## src/rtl/debug_display_ctrl.sv

```systemverilog
`default_nettype none
// ============================================================================
// Module   : debug_display_ctrl  (with helper debug_display_debounce)
// Purpose  : Picks one of NSRC 32-bit debug sources for the 8-digit hex
//            seven-segment decoder. Pages advance on a debounced push-button
//            or an auto-cycle timer; a second button toggles a freeze
//            (snapshot) mode. Page-indicator LEDs are driven one-hot.
// Ports    : clk         - system clock
//            reset_n     - synchronous active-low reset
//            src_val     - packed sources, source i = src_val[32*i +: 32]
//            btn_next    - raw async button, advance page
//            btn_freeze  - raw async button, toggle freeze
//            auto_en     - enables auto-cycling
//            debugval    - registered value to the seven-segment decoder
//            page        - current page index
//            page_onehot - LED indicator, bit[page] set
//            frozen      - freeze mode active
// Revision : 1.0 - initial release
// ============================================================================

// Two-FF synchronizer followed by a four-state debouncer. The press pulse is
// combinational on the WAIT_HI -> HIGH transition so it lines up with the
// edge at which the debounced level goes high.
module debug_display_debounce #(
  parameter int CYCLES = 4
) (
  input  logic clk,
  input  logic reset_n,
  input  logic raw,
  output logic press
);
  localparam int CW = (CYCLES > 1) ? $clog2(CYCLES) : 1;
  localparam logic [CW-1:0] CNT_LAST = CW'(CYCLES - 1);

  typedef enum logic [1:0] {
    LOW     = 2'd0,
    WAIT_HI = 2'd1,
    HIGH    = 2'd2,
    WAIT_LO = 2'd3
  } state_t;

  state_t          state, state_nxt;
  logic [CW-1:0]   cnt, cnt_nxt;
  logic            sync_meta, sync;

  always_ff @(posedge clk) begin
    if (!reset_n) begin
      sync_meta <= 1'b0;
      sync      <= 1'b0;
      state     <= LOW;
      cnt       <= '0;
    end else begin
      sync_meta <= raw;
      sync      <= sync_meta;
      state     <= state_nxt;
      cnt       <= cnt_nxt;
    end
  end

  always_comb begin
    state_nxt = state;
    cnt_nxt   = cnt;
    press     = 1'b0;
    case (state)
      LOW: begin
        if (sync) begin
          state_nxt = WAIT_HI;
          cnt_nxt   = '0;
        end
      end
      WAIT_HI: begin
        if (!sync) begin
          state_nxt = LOW;
        end else if (cnt == CNT_LAST) begin
          state_nxt = HIGH;
          press     = 1'b1;
        end else begin
          cnt_nxt = cnt + 1'b1;
        end
      end
      HIGH: begin
        if (!sync) begin
          state_nxt = WAIT_LO;
          cnt_nxt   = '0;
        end
      end
      WAIT_LO: begin
        if (sync) begin
          state_nxt = HIGH;
        end else if (cnt == CNT_LAST) begin
          state_nxt = LOW;
        end else begin
          cnt_nxt = cnt + 1'b1;
        end
      end
      default: state_nxt = LOW;
    endcase
  end
endmodule

module debug_display_ctrl #(
  parameter int NSRC            = 4,
  parameter int DEBOUNCE_CYCLES = 500000,
  parameter int AUTO_CYCLES     = 50000000,
  localparam int PW             = $clog2(NSRC)
) (
  input  logic                 clk,
  input  logic                 reset_n,
  input  logic [NSRC*32-1:0]   src_val,
  input  logic                 btn_next,
  input  logic                 btn_freeze,
  input  logic                 auto_en,
  output logic [31:0]          debugval,
  output logic [PW-1:0]        page,
  output logic [NSRC-1:0]      page_onehot,
  output logic                 frozen
);
  localparam int AW = $clog2(AUTO_CYCLES);
  localparam logic [AW-1:0] AUTO_LAST = AW'(AUTO_CYCLES - 1);
  localparam logic [PW-1:0] PAGE_LAST = PW'(NSRC - 1);

  logic          next_press, freeze_press;
  logic          frozen_nxt, tick, advance;
  logic [PW-1:0] page_nxt;
  logic [AW-1:0] auto_cnt, auto_cnt_nxt;
  logic [31:0]   sel_val;

  debug_display_debounce #(.CYCLES(DEBOUNCE_CYCLES)) u_db_next (
    .clk     (clk),
    .reset_n (reset_n),
    .raw     (btn_next),
    .press   (next_press)
  );

  debug_display_debounce #(.CYCLES(DEBOUNCE_CYCLES)) u_db_freeze (
    .clk     (clk),
    .reset_n (reset_n),
    .raw     (btn_freeze),
    .press   (freeze_press)
  );

  always_comb begin
    frozen_nxt   = frozen ^ freeze_press;
    tick         = auto_en && !frozen && (auto_cnt == AUTO_LAST);
    // Judging the advance against the post-toggle freeze state drops a
    // press that coincides with entering freeze but honours one that
    // coincides with leaving it.
    advance      = (next_press || tick) && !frozen_nxt;
    page_nxt     = page;
    if (advance) begin
      page_nxt = (page == PAGE_LAST) ? '0 : page + PW'(1);
    end
    auto_cnt_nxt = auto_cnt + 1'b1;
    if (!auto_en || frozen || next_press || tick) begin
      auto_cnt_nxt = '0;
    end
    sel_val      = src_val[32*int'(page) +: 32];
  end

  always_ff @(posedge clk) begin
    if (!reset_n) begin
      page        <= '0;
      page_onehot <= NSRC'(1);
      debugval    <= '0;
      frozen      <= 1'b0;
      auto_cnt    <= '0;
    end else begin
      page        <= page_nxt;
      page_onehot <= NSRC'(1) << page_nxt;
      frozen      <= frozen_nxt;
      auto_cnt    <= auto_cnt_nxt;
      if (!frozen) begin
        debugval <= sel_val;
      end
    end
  end
endmodule
`default_nettype wire

```

## config.mk

```make
export PLATFORM = ihp-sg13g2
export DESIGN_NAME = debug_display_ctrl
export DESIGN_NICKNAME = d
export VERILOG_FILES = /design/src/rtl/debug_display_ctrl.sv
export SDC_FILE = /design/constraint.sdc
export NUM_CORES = 1
export LEC_CHECK = 0
export ABC_CLOCK_PERIOD_IN_PS = 2240
export BUFFER_PORTS_ARGS = -buffer_cell sg13g2_buf_2
export CORE_ASPECT_RATIO = 0.75
export CORE_MARGIN = 30
export CORE_UTILIZATION = 55
export CTS_CLUSTER_DIAMETER = 80
export DETAILED_ROUTE_END_ITERATION = 8
export MAX_ROUTING_LAYER = Metal4
export PLACE_DENSITY_LB_ADDON = 0.25
export SETUP_SLACK_MARGIN = 0.5
export SLEW_MARGIN = 20
export SYNTH_ARGS = -nofsm -noshare
export SYNTH_HDL_FRONTEND = slang
export SYNTH_HIERARCHICAL = 1
export SYNTH_SLANG_ARGS = --single-unit
```

## constraint.sdc

```tcl
create_clock -name clk -period 2.24 [get_ports clk]
set_clock_uncertainty 0.15 [all_clocks]
set_input_delay 0.224 -clock clk [delete_from_list [all_inputs] [get_ports clk]]
set_output_delay 0.224 -clock clk [all_outputs]
set_load 0.01 [all_outputs]
```

Yosys cells after proc, flatten, opt, wreduce, memory -nomap -nowiden:

Cells that the tools add are included.

* register bits: 111
* bits in latches: 0
* bits in writable memories: 0
* bits in read-only memories: 0
* bits of input ports: 133
* word-level logic and storage cells: 94
* memories: 0

* add/subtract/negate cells: 4
* $mul: 0
* div/mod/pow operators: 0
* magnitude comparators: 0
* equality and inequality tests: 22
* shift operators: 2
* muxes and demuxes: 34
* bitwise logic cells: 2
* reductions and logical operators: 17

Operators with widths (number)
* two-way mux 19 bit: 10
* case mux 19 bit (4 select lines): 2
* indexed part select 128 x 8 -> 32 bit: 1
* adder 19 x 1 -> 19 bit, second input constant: 2
* equality test 19 bit, second input constant: 2
* two-way mux 2 bit: 14
* adder 26 x 1 -> 26 bit, second input constant: 1
* equality test 26 bit, second input constant: 1
* case mux 2 bit (4 select lines): 2
* AND reduction 4 bit: 4
* equality test 2 bit, second input constant: 5
* != test 2 x 1 -> 1 bit, second input constant: 4
* != test 2 bit, second input constant: 4
* two-way mux 1 bit: 6
* != test 3 x 1 -> 1 bit, second input constant: 2
* != test 3 bit, second input constant: 2
* equality test 2 x 1 -> 1 bit, second input constant: 2
* logical NOT 2 bit: 2
* logical OR 1 bit: 4
* left shift 1 x 2 -> 4 bit, first input constant: 1
* logical AND 1 bit: 3
* logical NOT 1 bit: 3
* adder 2 x 1 -> 2 bit, second input constant: 1
* OR reduction 2 bit: 1
* other kinds (2): 2

Depth between registers and ports, before layout:

Gate-level depths: netlist of run 1.

* depth after elaboration: 9
* mapped depth: 10
* gate-level depth less buffers: 8

Hierarchy:

Netlist of run 1, hierarchy kept.

Modules (own cells, without submodules)
* debug_display_ctrl: instances 1, cells an instance 362, area an instance 7101.6 um^2, seq. area each 3184.3 um^2
* debug_display_debounce: instances 2, cells an instance 158, area an instance 2431.3 um^2, seq. area each 1126.7 um^2

Least setup slack after synthesis of run 1:

No wires, ideal clock.

* path kind: reg2reg
* start point: register u_db_freeze.cnt[9]
* end point: register page_onehot[2]
* library setup time: 0.117 ns
* arrival: 1.365 ns
* data required time: 1.973 ns
* path slack: 0.608 ns
* stages on the path, launching flop included: 9
* path buffers: 0
* cell sequence: dfrbpq_1 > nor4_1 > nand4_1 > nor4_1 > and2_1 > xnor2_1 > nand4_1 > mux2_2 > nand2_1

* longest elaborated chain between the ends: 9

Ends and longest elaborated chain
* from (decl): line 43 `logic [CW-1:0] cnt, cnt_nxt;`
* from (signal assigned): line 56 `cnt <= cnt_nxt;`
* equality test 19 bit: line 74 `end else if (cnt == CNT_LAST) begin`
* two-way mux 1 bit: line 74
* two-way mux 1 bit: line 72 `if (!sync) begin`
* two-way mux 1 bit: line 64 `case (state)`
* net freeze_press: line 122 `logic next_press, freeze_press;`
* XOR 1 bit: line 143 `frozen_nxt = frozen ^ freeze_press;`
* logical NOT 1 bit: line 148 `advance = (next_press || tick) && !frozen_nxt;`
* logical AND 1 bit: line 148
* two-way mux 2 bit: line 150 `if (advance) begin`
* left shift 1 x 2 -> 4 bit: line 169 `page_onehot <= NSRC'(1) << page_nxt;`
* to (signal assigned): line 169
* to (decl): line 115 `output logic [NSRC-1:0] page_onehot,`

The timed path passes the listed nets, and every way through them passes these cells.
A chain may end at the register's enable or synchronous reset.

Worst setup path in the final report of run 1:

* start point: register u_db_freeze.cnt[17]
* end point: register page_onehot[2]

The elaborated chain is that of the path after synthesis.

==> results of run 1 <==
## critical path: stages (launching register included)
cell	delay, ns
dfrbpq_1	0.21
nor2b_1	0.11
nand4_1	0.09
buf_2	0.11
nor4_2	0.15
and2_2	0.15
xnor2_1	0.09
buf_2	0.13
nand4_1	0.14
mux2_2	0.17
nand2_1	0.04
## metal layers
| metal | up-vias | share of wire |
|---|---|---|
| Metal1 | 3065 | - |
| Metal2 | 2722 | 0.55 |
| Metal3 | 160 | 0.42 |
| Metal4 | 0 | 0.031 |
| Metal5 | - | 0 |
## final cells by class
cell class	count	area, sq um
fill	972	6020
multi-input combinational	494	5930
sequential	111	5450
timing repair buffer	242	2120
tie	111	806
clock buffer	17	749
inverter	24	131
clock inverter	1	5.44
## per-stage QoR
| step | util | setup slack [ns] | hold WS [ns] |
|---|---|---|---|
| 2_1_floorplan | - | 0.608 | 0.0986 |
| 3_3_place_gp | 0.668 | 0.343 | 0.114 |
| 3_5_place_dp | 0.668 | 0.270 | 0.113 |
| 4_1_cts | 0.711 | 0.503 | 0.0316 |
| 5_1_grt | 0.716 | 0.499 | 0.0235 |
| 6_report | 0.716 | 0.584 | 0.0341 |
## power by group through the flow
stage | logic (uW) | clock network (uW) | registers (uW)
4_1_cts | 370 | 1630 | 2770
6_report | 376 | 1600 | 2770
3_3_place_gp | 354 | 0 | 2800
5_1_grt | 406 | 1690 | 2780
3_5_place_dp | 364 | 0 | 2800
2_1_floorplan | 187 | 0 | 2810
## cell usage after synthesis
| library cell | number |
|---|---|
| dfrbpq_1 | 111 |
| nand2_1 | 60 |
| a21oi_1 | 55 |
| nand3_1 | 45 |
| nand2b_1 | 36 |
| nand4_1 | 35 |
| nor2_1 | 33 |
| mux4_1 | 32 |
| o21ai_1 | 30 |
| buf_1 | 27 |
| inv_1 | 24 |
| xor2_1 | 21 |
| and2_1 | 20 |
| nor2_2 | 20 |
| xnor2_1 | 20 |
| nor3_1 | 14 |
| nor4_1 | 13 |
| or3_1 | 12 |
| and4_1 | 10 |
| nor2b_1 | 9 |
| buf_2 | 8 |
| buf_4 | 8 |
| and3_1 | 5 |
| nor4_2 | 5 |
| or3_2 | 4 |
| mux2_2 | 3 |
| nand3b_1 | 3 |
| or2_1 | 3 |
| or4_1 | 3 |
| tiehi | 3 |
| buf_16 | 2 |
| mux2_1 | 2 |
| buf_8 | 1 |
| or4_2 | 1 |
## flip-flops by register name (all words and copies together), names as in the netlist
register / cells
u_db_next/cnt: 19
u_db_freeze/cnt: 19
u_db_next/state: 2
u_db_freeze/sync: 1
u_db_next/sync: 1
page: 2
u_db_freeze/sync_meta: 1
page_onehot: 4
debugval: 32
u_db_freeze/state: 2
u_db_next/sync_meta: 1
auto_cnt: 26
frozen: 1
## final timing paths
check | from | end | slack, ns | depth (start not counted)
hold / removal | reset_n | u_db_freeze/cnt[14] | 0.03 | 3
hold reg to reg | u_db_next/sync_meta | u_db_next/sync | 0.12 | 1
setup reg to reg | u_db_freeze/cnt[17] | page_onehot[2] | 0.58 | 10
setup / recovery | u_db_freeze/cnt[17] | page_onehot[2] | 0.58 | 10
## timing repair
item	in CTS	in global routing
hold buffers	2	0
gates resized for setup	5	13
pin swaps	7	11
setup buffers	11	8
endpoints found under the setup margin	29	43
hold endpoints to repair	2	0
## cell families after synthesis
group | after synthesis | synth area share
and+or+nand+nor | 331 | 0.267
DFF | 111 | 0.455
AOI/OAI and AO/OA | 85 | 0.0645
buffers and inverters | 70 | 0.0526
xor gates and xnor gates | 41 | 0.0497
muxes | 37 | 0.110
other | 3 | 0.00182
==> impl_metrics.json, run 1 <==
{
  "clkSinkCount": 111,
  "p_leak_uw": 0.467,
  "synth.distinct_cells": 34,
  "antennaDiodeCount": 0,
  "post_drt_via_cell_ratio": 5.95,
  "yosys_warnings": 5,
  "place_hpwl_um": 22200,
  "synth_top_area_cell": "dfrbpq_1",
  "finalSetupViolCount": 0,
  "die_area_sq_mm": 0.0432,
  "critical_path_required_ns": 2.27,
  "drt.antenna.violating_nets": 0,
  "slew_headroom": 0.836,
  "track_usage": 0.112,
  "nNetsFinal": 1134,
  "grt_pass1_wl_um": 40900,
  "wl_metal3_um": 11500,
  "area_delta_synth_final_pct": 26.9,
  "critPathCaptureType": "register",
  "cts_buffers": 17,
  "core_sq_mm": 0.0212,
  "seq_area_frac_synth": 0.455,
  "metal4_usage": 0.000895,
  "grtUsagemetal2": 0.214,
  "cts_buffer_depth": 2,
  "drc": 0,
  "fin_area_sq_mm": 0.0152,
  "drive_gt1_frac": 0.241,
  "min_path_type": "input pin to register",
  "max_freq_mhz": 604,
  "grt_max_degree": 17,
  "p_int_uw": 4010,
  "worst_slew_pin_slew_ns": 0.411,
  "synthCells": 678,
  "dr.pass1.iters": 4,
  "cp-start-kind": "register",
  "critical_path_class": "register to register",
  "finalPower_uw": 4750,
  "wl_metal4_um": 844,
  "synth_area_sq_mm": 0.0120,
  "cp_max_fo": 6,
  "vias": 5947,
  "gr-usage-metal3": 0.119,
  "fp-row-count": 33,
  "layout_commonest_cell": "buf_2",
  "busiest_layer": "Metal2",
  "rsz0062_at_grt": "false",
  "post-route-min-period_ns": 1.66,
  "gp_congestion": 0.803,
  "fp.dieW_um": 230,
  "taps": 0,
  "fin_tns_setup_ns": 0,
  "grt_pass1_vias": 5943,
  "drtIter0Drc": 501,
  "hold_viol_final": 0,
  "port_buffers": 171,
  "drv_fanout": 1,
  "clock-root-buffer": "buf_8",
  "grt_overflow": 0,
  "clk_pin_slew_worst_paths_ns": 0.03,
  "h-tree-depth": 4,
  "antenna_found_initial": 0,
  "synthTopCellsByArea": "dfrbpq_1 45%, mux4_1 10%, a21oi_1 4.2%",
  "share_comb_of_total_power": 0.079,
  "arrival_ns": 1.68,
  "final-instance-count-excl-fill": 1000,
  "ys_ff_latch": 111,
  "ir_drop_v": 0.0136,
  "clk_latency_ns": 0.30,
  "slew_violations": 0,
  "final_cell_mix": "176 x buf_2, 111 x tiehi, 107 x dfrbpq_1",
  "pwr-share-seq": 0.584,
  "finalWirelength_um": 27500,
  "p_clk_frac": 0.337,
  "syn_area_per_cell_sq_um": 17.6,
  "p_sw_uw": 743,
  "die_h_um": 188,
  "wl_per_cell_um": 27.5,
  "maxCapViolCount": 0,
  "violations": "max-fanout violations",
  "place_area_sq_mm": 0.0142,
  "metal2_length_um": 15200,
  "power_density_mw_per_mm2": 313,
  "synth_top_cell_area_share": 0.455,
  "outcome": "finished, violations left",
  "dp_cells": 961,
  "fin_crit_sh": 0.739,
  "start_util": 0.564,
  "p_sw_frac": 0.156,
  "cts_tree": "done",
  "io_pins": 172
}
Power figures use the tool's default switching activity.
==> run 2: changes to the inputs <==
- ABC_CLOCK_PERIOD_IN_PS: 2240 -> 1610
- clock period: 2.24 -> 1.61 ns (I/O delays scaled with it)
==> impl_metrics.json, run 2 (same netlist as run 1, synthesis figures left out) <==
{
  "gp_congestion": 0.782,
  "largest_reg_flops": 32,
  "taps": 0,
  "fin_area_sq_mm": 0.0172,
  "cts_buffers": 17,
  "track_usage": 0.129,
  "port_buffers": 171,
  "layout_commonest_cell": "buf_2",
  "cts_tree": "done",
  "cp_max_fo": 3,
  "dr.pass1.iters": 5,
  "fin_crit_sh": 1.14,
  "vias": 6886,
  "path_common_cell": "nor4_2",
  "maxCapViolCount": 0,
  "nNetsFinal": 1231,
  "cpMaxStageDelayCell": "nand4_1",
  "core_sq_mm": 0.0212,
  "grt_pass1_wl_um": 46600,
  "outcome": "finished, violations left",
  "slew_headroom": 0.898,
  "critPathBufInv": 2,
  "start_util": 0.564,
  "clkSinkCount": 111,
  "arrival_ns": 1.86,
  "grt_pass1_vias": 6462,
  "cts_buffer_depth": 2,
  "drt.antenna.violating_nets": 0,
  "wl_per_cell_um": 31.3,
  "top_register": "debugval",
  "top_regs": "debugval: 32 flops, auto_cnt: 26 flops",
  "area_delta_synth_final_pct": 43.9,
  "drtIter0Drc": 486,
  "pre_cts_ws_ns": -0.0795,
  "die_h_um": 188,
  "clk_pin_slew_worst_paths_ns": 0.03,
  "worst_slew_pin_slew_ns": 0.255,
  "clock-root-buffer": "buf_8",
  "regToRegSetupSlack_ns": -0.22,
  "fp.dieW_um": 230,
  "final_cell_mix": "206 x buf_2, 111 x tiehi, 97 x buf_1",
  "place_hpwl_um": 24500,
  "holdWs_ns": 0.0502,
  "min_path_type": "input pin to register",
  "antenna_found_initial": 0,
  "wl_metal3_um": 12900,
  "finalSetupViolCount": 6,
  "place_area_sq_mm": 0.0147,
  "drv_fanout": 1,
  "critPathCaptureType": "register",
  "p_leak_uw": 0.412,
  "wl_metal4_um": 1960,
  "path_cells": "nor4_2 > nand4_1 > nor4_2 > and2_2 > buf_2 > xor2_1 > buf_1 > nor4_2 > nor3_2 > nand2_1",
  "drc": 0,
  "ir_drop_v": 0.00551,
  "cpPeakStageDelay_ns": 0.21,
  "critical_path_required_ns": 1.64,
  "dp_cells": 1000,
  "fin_ws_ns": -0.220,
  "die_area_sq_mm": 0.0432,
  "slew_violations": 0,
  "max_freq_mhz": 546,
  "post_drt_via_cell_ratio": 6.20,
  "grt_overflow": 0,
  "cp-start-kind": "register",
  "h-tree-depth": 4,
  "finalWirelength_um": 34800,
  "power_density_mw_per_mm2": 400,
  "violations": "max-fanout violations, negative setup slack",
  "io_pins": 172,
  "rsz0062_at_grt": "true",
  "metal2_length_um": 19900,
  "hold_viol_final": 0,
  "drive_gt1_frac": 0.338,
  "cp_top_family": "simple AND/OR/NAND/NOR gates",
  "final-instance-count-excl-fill": 1111,
  "antennaDiodeCount": 0,
  "grt_max_degree": 17,
  "fp-row-count": 33,
  "critical_path_class": "register to register",
  "post-route-min-period_ns": 1.83,
  "clk_latency_ns": 0.30
}
[run 2: cell count changes in the layout (fill, tap and decap cells not counted), sizes merged]
cell and delta:
buf +111
[run 2: power breakdown]
group	switching, uW	total, uW	internal (uW)
combinational	304	604	300
clock	832	2420	1590
sequential	36.2	3870	3830
total	1170	6890	5720
[run 2: final timing paths]
path / startpoint / to / cells past startpoint
worst max-delay path: u_db_freeze/cnt[10] / page[1] / 10
worst max register to register: u_db_freeze/cnt[10] / page[1] / 10
worst min register to register: u_db_next/sync_meta / u_db_next/sync / 1
worst min-delay path: reset_n / frozen / 3
[run 2: tightest hold or removal path, cell delays in order]
cell and delay (ns):
buf_2 0.10, inv_1 0.13, nor2_1 0.07
[run 2: layout make-up]
class | instances | area, sq um
inverter | 24 | 131
clock inverter | 1 | 5.44
timing repair buffer | 339 | 3810
sequential | 111 | 5480
tie | 111 | 806
multi-input combinational | 494 | 6140
fill | 730 | 3980
clock buffer | 31 | 851
[run 2: what timing repair did]
item / CTS / global route
gates resized for setup: 83 / 84
setup endpoints to repair: 108 / 98
hold buffers: 2 / 0
pin swaps: 34 / 46
hold endpoints to repair: 2 / 0
setup buffers: 45 / 32
[run 2: through the flow]
stage / util / total power (uW) / TNS (ns)
final: 0.812 / 6890 / -1.18
after global routing: 0.812 / 7040 / -1.96
after detailed placement: 0.692 / 4430 / -0.183
after CTS: 0.773 / 6850 / 0
after global placement: 0.692 / 4400 / 0
after floorplan: - / 4170 / -0.0126
[run 2: metal layers]
| layer | global-route usage | share of wire | vias up |
|---|---|---|---|
| Metal1 | - | - | 3269 |
| Metal2 | 0.259 | 0.57 | 3295 |
| Metal3 | 0.126 | 0.37 | 322 |
| Metal4 | 0.00269 | 0.056 | 0 |
| Metal5 | - | 0 | - |
==> run 3: changes to the inputs <==
- CORE_UTILIZATION: 55 -> 40
- RECOVER_POWER: not set -> 50
==> impl_metrics.json, run 3 (same netlist as run 1, synthesis figures left out) <==
{
  "antennaDiodeCount": 0,
  "post_drt_via_cell_ratio": 5.38,
  "fp.dieW_um": 260,
  "clk_latency_ns": 0.30,
  "cts_buffers": 17,
  "regArea_sq_mm": 0.00548,
  "cts_buffer_depth": 2,
  "final_cell_mix": "162 x buf_2, 158 x buf_1, 111 x tiehi",
  "area_delta_synth_final_pct": 41.5,
  "clk_pin_slew_worst_paths_ns": 0.03,
  "grt_max_degree": 17,
  "cpPeakStageDelay_ns": 0.20,
  "dp_cells": 1011,
  "violations": "max-fanout violations, negative setup slack",
  "critPathBufInv": 1,
  "layout_commonest_cell": "buf_2",
  "finalSetupViolCount": 6,
  "core_sq_mm": 0.0294,
  "fin_tns_setup_ns": -0.206,
  "wl_per_cell_um": 25.4,
  "clkSinkCount": 111,
  "h-tree-depth": 4,
  "n_fill_cell": 1613,
  "arrival_ns": 1.69,
  "die_area_sq_mm": 0.0545,
  "multiInputGateArea_sq_mm": 0.00612,
  "worst_slew_pin_slew_ns": 0.394,
  "drv_fanout": 1,
  "critPathCaptureType": "register",
  "finalWirelength_um": 28400,
  "io_pins": 172,
  "grt_pass1_vias": 6367,
  "p_leak_uw": 0.882,
  "drc": 0,
  "rsz0062_at_grt": "true",
  "grt_overflow": 0,
  "nNetsFinal": 1241,
  "drive_gt1_frac": 0.285,
  "fp-row-count": 39,
  "holdWs_ns": 0.0708,
  "dr.pass1.iters": 4,
  "antenna_found_initial": 0,
  "maxCapViolCount": 0,
  "cp-start-kind": "register",
  "max_freq_mhz": 601,
  "drtIter0Drc": 202,
  "clock-root-buffer": "buf_8",
  "taps": 0,
  "cts_tree": "done",
  "track_usage": 0.0920,
  "pre_cts_ws_ns": -0.0356,
  "largest_reg_flops": 32,
  "outcome": "finished, violations left",
  "vias": 6027,
  "die_h_um": 210,
  "gp_congestion": 0.788,
  "drt.antenna.violating_nets": 0,
  "grt_pass1_wl_um": 42500,
  "post-route-min-period_ns": 1.66,
  "cp_top_family": "simple AND/OR/NAND/NOR gates",
  "cp_max_fo": 5,
  "slew_violations": 0,
  "hold_viol_final": 0,
  "path_cells": "and3_1 > nand3_1 > nor4_2 > and2_2 > buf_1 > xor2_1 > nand3_1 > and2_2 > a21oi_2",
  "min_path_type": "input pin to register",
  "cpMaxStageDelayCell": "dfrbpq_2",
  "slew_headroom": 0.843,
  "start_util": 0.407,
  "fin_crit_sh": 1.03,
  "port_buffers": 171,
  "power_density_mw_per_mm2": 404,
  "top_register": "debugval",
  "place_hpwl_um": 22300,
  "fin_ws_ns": -0.0538,
  "critical_path_required_ns": 1.63,
  "final-instance-count-excl-fill": 1121,
  "critical_path_class": "register to register",
  "ir_drop_v": 0.00981,
  "top_regs": "debugval: 32 flops, auto_cnt: 26 flops",
  "final_core_util": 0.577
}
-- run 3: cell types whose count changed in the layout (fill, tap and decap cells not counted), sizes merged --
cell / before / now
buf: 368 / 376
dlygate4sd3: 2 / 4
-- run 3: worst paths after layout --
check,start,to,slack (ns),cells past startpoint
setup / recovery,u_db_freeze/cnt[3],page_onehot[1],-0.05,9
hold / removal,src_val[20],debugval[20],0.07,4
setup reg to reg,u_db_freeze/cnt[3],page_onehot[1],-0.05,9
hold reg to reg,u_db_next/sync_meta,u_db_next/sync,0.11,1
-- run 3: timing repair --
item                                    in CTS  in global routing
hold buffers                                 4                  0
endpoints found under the setup margin     110                106
pin swaps                                   47                 58
setup buffers                               57                 17
hold endpoints to repair                     4                  0
resized for setup                           84                 52
-- run 3: power by group --
part           internal [uW]  switching [uW]
logic                    300             272
registers               3830            26.4
clock network           1590             818
total                   5720            1120
-- run 3: cell type report --
cell class | count | share of cell area
clock inverter | 1 | 0.000322
sequential | 111 | 0.324
inverter | 24 | 0.00772
clock buffer | 31 | 0.0503
timing repair buffer | 349 | 0.209
tie | 111 | 0.0476
multi-input combinational | 494 | 0.362
-- run 3: worst min-delay path: cells and delay by family --
| kind | cells | cell delay, ns |
|---|---|---|
| buffers and inverters | 1 | 0.06 |
| AND/OR/NAND/NOR | 1 | 0.04 |
| multiplexers | 1 | 0.17 |
| AO/OA/AOI/OAI | 1 | 0.05 |
-- run 3: per-layer routing --
layer / routed length, um / part of all wire / GRT usage
Metal2: 14800 / 0.52 / 0.152
Metal3: 13400 / 0.47 / 0.117
Metal4: 276 / 0.0097 / 0
Metal5: 0 / 0 / -
-- run 3: per-stage QoR --
stage / total power (uW) / instance area, sq um
floorplan: 4170 / 12900
global placement: 4420 / 14800
detailed placement: 4420 / 14800
CTS: 6890 / 16700
global route: 7050 / 16900
finish: 6840 / 16900
